`src/rtl/alu_mul_unit.sv`:
```
// Execute unit: 16 ARM data-processing ops (1-cycle) and iterative MUL/MLA/xMULL/xMLAL, STEP multiplier bits/cycle.
// Latency 1 for data ops, m(+1 when accumulating) for multiplies; in_ready low while a multiply is in flight.
module alu_mul_unit #(
  parameter int WIDTH = 32,
  parameter int STEP  = 8
) (
  input  logic             clk,
  input  logic             reset,
  input  logic             in_valid,
  output logic             in_ready,
  input  logic [4:0]       op,
  input  logic [WIDTH-1:0] op_a,
  input  logic [WIDTH-1:0] op_b,
  input  logic [WIDTH-1:0] acc_lo,
  input  logic [WIDTH-1:0] acc_hi,
  input  logic             shifter_carry,
  input  logic [3:0]       flags_in,
  output logic             out_valid,
  output logic [WIDTH-1:0] result_lo,
  output logic [WIDTH-1:0] result_hi,
  output logic [3:0]       flags_out,
  output logic [3:0]       mul_cycles
);

  localparam int N  = WIDTH / STEP;
  localparam int CW = $clog2(N + 1);
  localparam int W2 = 2 * WIDTH;

  typedef enum logic [1:0] {S_IDLE, S_MUL, S_ACC} state_t;

  state_t            state_q, state_d;
  logic [W2-1:0]     mcand_q, mcand_d;
  logic [WIDTH-1:0]  mplier_q, mplier_d;
  logic [W2-1:0]     prod_q, prod_d;
  logic [W2-1:0]     acc_q, acc_d;
  logic [CW-1:0]     rem_q, rem_d;
  logic [CW-1:0]     m_q, m_d;
  logic              long_q, long_d;
  logic              acc_en_q, acc_en_d;
  logic              neg_q, neg_d;
  logic [1:0]        cv_q, cv_d;
  logic              out_valid_q, out_valid_d;
  logic [WIDTH-1:0]  result_lo_q, result_lo_d;
  logic [WIDTH-1:0]  result_hi_q, result_hi_d;
  logic [3:0]        flags_q, flags_d;
  logic [3:0]        mul_cycles_q, mul_cycles_d;

  logic              idle;
  logic              unused_flags_nz;

  assign idle            = (state_q == S_IDLE);
  assign in_ready        = idle;
  assign unused_flags_nz = ^flags_in[3:2];

  assign out_valid  = out_valid_q;
  assign result_lo  = result_lo_q;
  assign result_hi  = result_hi_q;
  assign flags_out  = flags_q;
  assign mul_cycles = mul_cycles_q;

  // ---------------- data-processing ALU ----------------
  logic [WIDTH-1:0]  x_op, y_op, logic_res, alu_res;
  logic [WIDTH:0]    sum;
  logic              cin, arith, alu_c, alu_v;

  always_comb begin
    x_op      = op_a;
    y_op      = op_b;
    cin       = 1'b0;
    arith     = 1'b1;
    logic_res = '0;
    case (op[3:0])
      4'h0, 4'h8: begin arith = 1'b0; logic_res = op_a & op_b;  end
      4'h1, 4'h9: begin arith = 1'b0; logic_res = op_a ^ op_b;  end
      4'hC:       begin arith = 1'b0; logic_res = op_a | op_b;  end
      4'hD:       begin arith = 1'b0; logic_res = op_b;         end
      4'hE:       begin arith = 1'b0; logic_res = op_a & ~op_b; end
      4'hF:       begin arith = 1'b0; logic_res = ~op_b;        end
      4'h2, 4'hA: begin y_op = ~op_b; cin = 1'b1; end
      4'h3:       begin x_op = op_b; y_op = ~op_a; cin = 1'b1; end
      4'h5:       cin = flags_in[1];
      4'h6:       begin y_op = ~op_b; cin = flags_in[1]; end
      4'h7:       begin x_op = op_b; y_op = ~op_a; cin = flags_in[1]; end
      default:    begin end
    endcase
    // Subtracts run as x + ~y + cin, so the carry-out is already NOT borrow.
    sum     = {1'b0, x_op} + {1'b0, y_op} + {{WIDTH{1'b0}}, cin};
    alu_res = arith ? sum[WIDTH-1:0] : logic_res;
    alu_c   = arith ? sum[WIDTH] : shifter_carry;
    alu_v   = arith ? ((x_op[WIDTH-1] == y_op[WIDTH-1]) && (sum[WIDTH-1] != x_op[WIDTH-1]))
                    : flags_in[0];
  end

  // ---------------- early-termination count ----------------
  logic              term_ones_in;
  logic [CW-1:0]     m_calc;

  assign term_ones_in = !op[2] || op[1];

  always_comb begin
    m_calc = CW'(N);
    for (int k = N - 1; k >= 1; k--) begin
      if (((op_b >> (k * STEP)) == '0) || (term_ones_in && (((~op_b) >> (k * STEP)) == '0)))
        m_calc = CW'(k);
    end
  end

  // ---------------- shared multiply iteration ----------------
  // The first iteration runs on the live inputs during the accept cycle.
  logic [W2-1:0]     mcand_cur, mcand_nxt, partial, prod_cur, prod_step, fin_res;
  logic [WIDTH-1:0]  mplier_cur;
  logic [CW-1:0]     rem_cur, m_cur;
  logic              neg_cur, long_cur, last, fin_n, fin_z;
  logic [1:0]        cv_cur;

  always_comb begin
    if (idle) begin
      mcand_cur = (op[2] && op[1]) ? {{WIDTH{op_a[WIDTH-1]}}, op_a} : {{WIDTH{1'b0}}, op_a};
      mplier_cur = op_b;
      prod_cur   = '0;
      rem_cur    = m_calc;
      m_cur      = m_calc;
      neg_cur    = term_ones_in && op_b[WIDTH-1];
      long_cur   = op[2];
      cv_cur     = flags_in[1:0];
    end else begin
      mcand_cur  = mcand_q;
      mplier_cur = mplier_q;
      prod_cur   = prod_q;
      rem_cur    = rem_q;
      m_cur      = m_q;
      neg_cur    = neg_q;
      long_cur   = long_q;
      cv_cur     = cv_q;
    end
    last      = (rem_cur == CW'(1));
    partial   = mcand_cur * W2'(mplier_cur[STEP-1:0]);
    mcand_nxt = mcand_cur << STEP;
    // Digits were summed as unsigned; a negative multiplier's sign weight is -2^(m*STEP).
    prod_step = prod_cur + partial - ((last && neg_cur) ? mcand_nxt : '0);
    fin_res   = (state_q == S_ACC) ? (prod_q + acc_q) : prod_step;
    fin_n     = long_cur ? fin_res[W2-1] : fin_res[WIDTH-1];
    fin_z     = long_cur ? (fin_res == '0) : (fin_res[WIDTH-1:0] == '0);
  end

  // ---------------- FSM next state / outputs ----------------
  logic step, fin;

  always_comb begin
    state_d      = state_q;
    mcand_d      = mcand_q;
    mplier_d     = mplier_q;
    prod_d       = prod_q;
    acc_d        = acc_q;
    rem_d        = rem_q;
    m_d          = m_q;
    long_d       = long_q;
    acc_en_d     = acc_en_q;
    neg_d        = neg_q;
    cv_d         = cv_q;
    out_valid_d  = 1'b0;
    result_lo_d  = result_lo_q;
    result_hi_d  = result_hi_q;
    flags_d      = flags_q;
    mul_cycles_d = mul_cycles_q;
    step         = 1'b0;
    fin          = 1'b0;
    case (state_q)
      S_IDLE: begin
        if (in_valid) begin
          if (op[4]) begin
            step     = 1'b1;
            long_d   = op[2];
            acc_en_d = op[0];
            m_d      = m_calc;
            neg_d    = neg_cur;
            cv_d     = flags_in[1:0];
            acc_d    = {(op[2] ? acc_hi : {WIDTH{1'b0}}), acc_lo};
            if (!last)      state_d = S_MUL;
            else if (op[0]) state_d = S_ACC;
            else            fin = 1'b1;
          end else begin
            out_valid_d  = 1'b1;
            result_lo_d  = alu_res;
            result_hi_d  = '0;
            flags_d      = {alu_res[WIDTH-1], (alu_res == '0), alu_c, alu_v};
            mul_cycles_d = '0;
          end
        end
      end
      S_MUL: begin
        step = 1'b1;
        if (last) begin
          if (acc_en_q) begin
            state_d = S_ACC;
          end else begin
            state_d = S_IDLE;
            fin     = 1'b1;
          end
        end
      end
      S_ACC: begin
        state_d = S_IDLE;
        fin     = 1'b1;
      end
      default: state_d = S_IDLE;
    endcase
    if (step) begin
      mcand_d  = mcand_nxt;
      mplier_d = mplier_cur >> STEP;
      prod_d   = prod_step;
      rem_d    = rem_cur - CW'(1);
    end
    if (fin) begin
      out_valid_d  = 1'b1;
      result_lo_d  = fin_res[WIDTH-1:0];
      result_hi_d  = long_cur ? fin_res[W2-1:WIDTH] : '0;
      flags_d      = {fin_n, fin_z, cv_cur};
      mul_cycles_d = 4'(m_cur);
    end
  end

  always_ff @(posedge clk) begin
    if (reset) begin
      state_q      <= S_IDLE;
      mcand_q      <= '0;
      mplier_q     <= '0;
      prod_q       <= '0;
      acc_q        <= '0;
      rem_q        <= '0;
      m_q          <= '0;
      long_q       <= 1'b0;
      acc_en_q     <= 1'b0;
      neg_q        <= 1'b0;
      cv_q         <= '0;
      out_valid_q  <= 1'b0;
      result_lo_q  <= '0;
      result_hi_q  <= '0;
      flags_q      <= '0;
      mul_cycles_q <= '0;
    end else begin
      state_q      <= state_d;
      mcand_q      <= mcand_d;
      mplier_q     <= mplier_d;
      prod_q       <= prod_d;
      acc_q        <= acc_d;
      rem_q        <= rem_d;
      m_q          <= m_d;
      long_q       <= long_d;
      acc_en_q     <= acc_en_d;
      neg_q        <= neg_d;
      cv_q         <= cv_d;
      out_valid_q  <= out_valid_d;
      result_lo_q  <= result_lo_d;
      result_hi_q  <= result_hi_d;
      flags_q      <= flags_d;
      mul_cycles_q <= mul_cycles_d;
    end
  end

endmodule

```
`config.mk`:
```
export PLATFORM = asap7
export DESIGN_NAME = alu_mul_unit
export DESIGN_NICKNAME = d
export VERILOG_FILES = /design/src/rtl/alu_mul_unit.sv
export SDC_FILE = /design/constraint.sdc
export NUM_CORES = 2
export LEC_CHECK = 0
export BUFFER_PORTS_ARGS = -buffer_cell BUFx2_ASAP7_75t_R
export CORE_ASPECT_RATIO = 0.75
export CORE_MARGIN = 3
export CORE_UTILIZATION = 40
export CORNER = TC
export CTS_CLUSTER_DIAMETER = 50
export DETAILED_ROUTE_END_ITERATION = 16
export PLACE_DENSITY = 0.64
export SKIP_LAST_GASP = 1
export SLEW_MARGIN = 20
export SYNTH_ARGS = -nofsm -noshare
export SYNTH_HDL_FRONTEND = slang
export SYNTH_SLANG_ARGS = --single-unit
```
`constraint.sdc`:
```
# times in ps, capacitances in fF
create_clock -name clk -period 2880 [get_ports clk]
set_clock_uncertainty 20 [all_clocks]
set_input_delay 144 -clock clk [delete_from_list [all_inputs] [get_ports clk]]
set_output_delay 144 -clock clk [all_outputs]
set_load 2 [all_outputs]
```
==> flow_summary.toml <==
[place]
gp_congestion = 0.614
numPortBuffers = 211
dp_hpwl_um = 13200
dp_cells = 5822

[critical_path]
crit_required_ps = 2931
crit_cells = 37
crit_path_top_delay_cell = "FAx1"
crit_path_max_fanout = 44
slowest_delay_ps = 86
r2r_setup_slack_ps = 1338
path_buf_inv = 6
cpLargestDelayFamily = "simple AND/OR/NAND/NOR gates"
r2r_cells = 31
cp-end-kind = "register"
arrival_ps = 1606
worst-setup-path-type = "in -> reg"
critPathLaunchType = "input pin"

[timing]
min_period_ps = 1555
setup_viol = 0
worst_slew_pin_slew_ps = 248
slew_headroom = 0.226
rsz0062_at_grt = "false"
hold_ws_ps = 32.2
timing.fmax_mhz = 643
final_hold_viol_count = 0
setup_tns_ps = 0
fin_crit_sh = 0.540
finalMaxSlewViolations = 0

[cts]
postCtsSetupBuffers = 0
cts_hold_buffers = 0
clk_pin_slew_worst_paths_ps = 19
root_buffer = "BUFx16f"
cts.sinks = 293
worstSkewPairLatency_ps = 87
cts-buffers-inserted = 19
htreeDepth = 1
cts_tree = "done"
post_cts_resized = 0
cts_max_path_buffers = 3

[global_route]
grt_usage = 0.0945
grt_overflow = 0
first_global_vias = 41500
grt_max_degree = 121
grt_pass1_wl_um = 24900

[cells_and_area]
area_delta_synth_final_pct = 1.98
n_antenna_cell = 0
final_layout_size_suffix_gt1_frac = 0.385
final_util = 0.414
layout.cells.non_filler = 5858
nets = 6140
layout_commonest_cell = "INVx1"
final_cell_mix = "1,038 x INVx1, 667 x AND2x2, 467 x FAx1, 390 x NAND2x1, 293 x DFFHQNx1"
fillers = 7618

[logic_synthesis]
synth_top_flop_cell = "DFFHQNx1"
syn_avg_cell_area_um2 = 0.111
postSynthCellCount = 5635
ys_async_sr_fraction = 0
yosys_register_bits = 293
synth.distinct_cells = 43
ys.warnings.count = 1
synth_nets = 6243
seq_area_frac_synth = 0.137
syn_area_um2 = 624

[detailed_routing]
routedWlPerCell_um = 2.87
ant_nets = 0
vias = 47500
dr.pass1.iters = 4
drt_iter0_drc = 1351
drt-total-wl_um = 16800
drc = 0
post_drt_via_cell_ratio = 8.11

[die]
fp.dieH_um = 40.2
dieArea_mm2 = 0.00207
core_area_mm2 = 0.00154
rows = 125
start_util = 0.406
io_pins = 215
dieWidth_um = 51.6

[job]
drv_cap = 0

[power]
ir_drop_uv = 1920
power.leakage_nw = 539
p_per_area_mw_per_mm2 = 2810

[run_status]
status = "complete, no violations"

[worst_hold_path]
hold_class = "reg -> reg"
hold_depth = 1
## state kept, by name, indices dropped and copies added, names as in the netlist, 3 cells and up
| signal | count |
|---|---|
| acc_q | 64 |
| rem_q | 3 |
| mplier_q | 24 |
| result_hi | 32 |
| mul_cycles | 3 |
| flags_out | 4 |
| result_lo | 32 |
| prod_q | 64 |
| m_q | 3 |
| mcand_q | 56 |
## kinds of logic (layout without fill, tap and decap cells)
group / count (synthesis) / after routing / synth area share
and+or+nand+nor: 1795 / 1795 / 0.256
buffers and inverters: 1421 / 1331 / 0.118
AOI/OAI and AO/OA: 1160 / 1160 / 0.216
adders and majority gates: 619 / 619 / 0.185
xor gates and xnor gates: 346 / 346 / 0.0890
DFF: 293 / 293 / 0.137
other: 1 / 1 / 0.0000701
## cell type report
type                    instances  area, µm²  area share
clock buffers                  25       9.20      0.0145
clock inverters                 9       1.53     0.00241
inverters                    1040       45.6      0.0717
multi-input cells            3920        465       0.731
flip-flops and latches        293       85.4       0.134
well taps                     313       9.13      0.0143
tie cells                       1     0.0437   0.0000688
repair buffers                257       20.4      0.0320
## where the power goes
group,internal (mW),switching (mW),total (mW)
logic,0.691,0.797,1.49
registers,0.148,0.0228,0.171
clock network,0.0740,0.0516,0.126
## cells in the mapped netlist (36+ instances only)
master | instances | area share
XNOR2x2 | 183 | 0.047
AO21x1 | 272 | 0.038
NOR2x1 | 174 | 0.024
AND2x2 | 667 | 0.094
OR4x1 | 36 | 0.0059
XOR2x2 | 163 | 0.042
AND4x1 | 42 | 0.0069
OA211x2 | 216 | 0.040
OAI21x1 | 79 | 0.015
OR2x2 | 122 | 0.017
INVx1 | 1040 | 0.073
OR3x1 | 137 | 0.019
AND3x1 | 202 | 0.028
NAND2x1 | 390 | 0.055
OAI22x1 | 62 | 0.014
AO221x1 | 40 | 0.0094
DFFHQNx1 | 293 | 0.14
FAx1 | 467 | 0.15
AO32x1 | 50 | 0.0094
BUFx2 | 375 | 0.044
OA21x2 | 263 | 0.043
MAJx2 | 152 | 0.032
## worst paths after layout
| check | start | endpoint |
|---|---|---|
| worst max-delay path | op_b[8] | flags_out[2]$_SDFFE_PP0P_ |
| worst max register to register | state_q[1]$_SDFFE_PP0P_ | flags_out[2]$_SDFFE_PP0P_ |
| worst min-delay path | result_hi[16]$_SDFFE_PP0P_ | result_hi[16]$_SDFFE_PP0P_ |
| worst min register to register | result_hi[16]$_SDFFE_PP0P_ | result_hi[16]$_SDFFE_PP0P_ |
## layer usage
metal,vias up,GRT usage,routed length (µm)
M1,16900,-,-
M2,26700,0.256,7010
M3,3707,0.152,6580
M4,235,0.0433,2800
M5,2,0.0143,428
M6,0,0,0
M7,-,0,0
## through the flow
| step | setup slack (ps) | instance area (µm²) | power (mW) |
|---|---|---|---|
| after floorplan | 1455 | 624 | 1.48 |
| after global placement | 1244 | 625 | 1.65 |
| after detailed placement | 1235 | 625 | 1.66 |
| after CTS | 1336 | 635 | 1.78 |
| after global routing | 1282 | 636 | 1.86 |
| final | 1325 | 636 | 1.78 |
No activity file was read; power rests on OpenSTA's default activity.
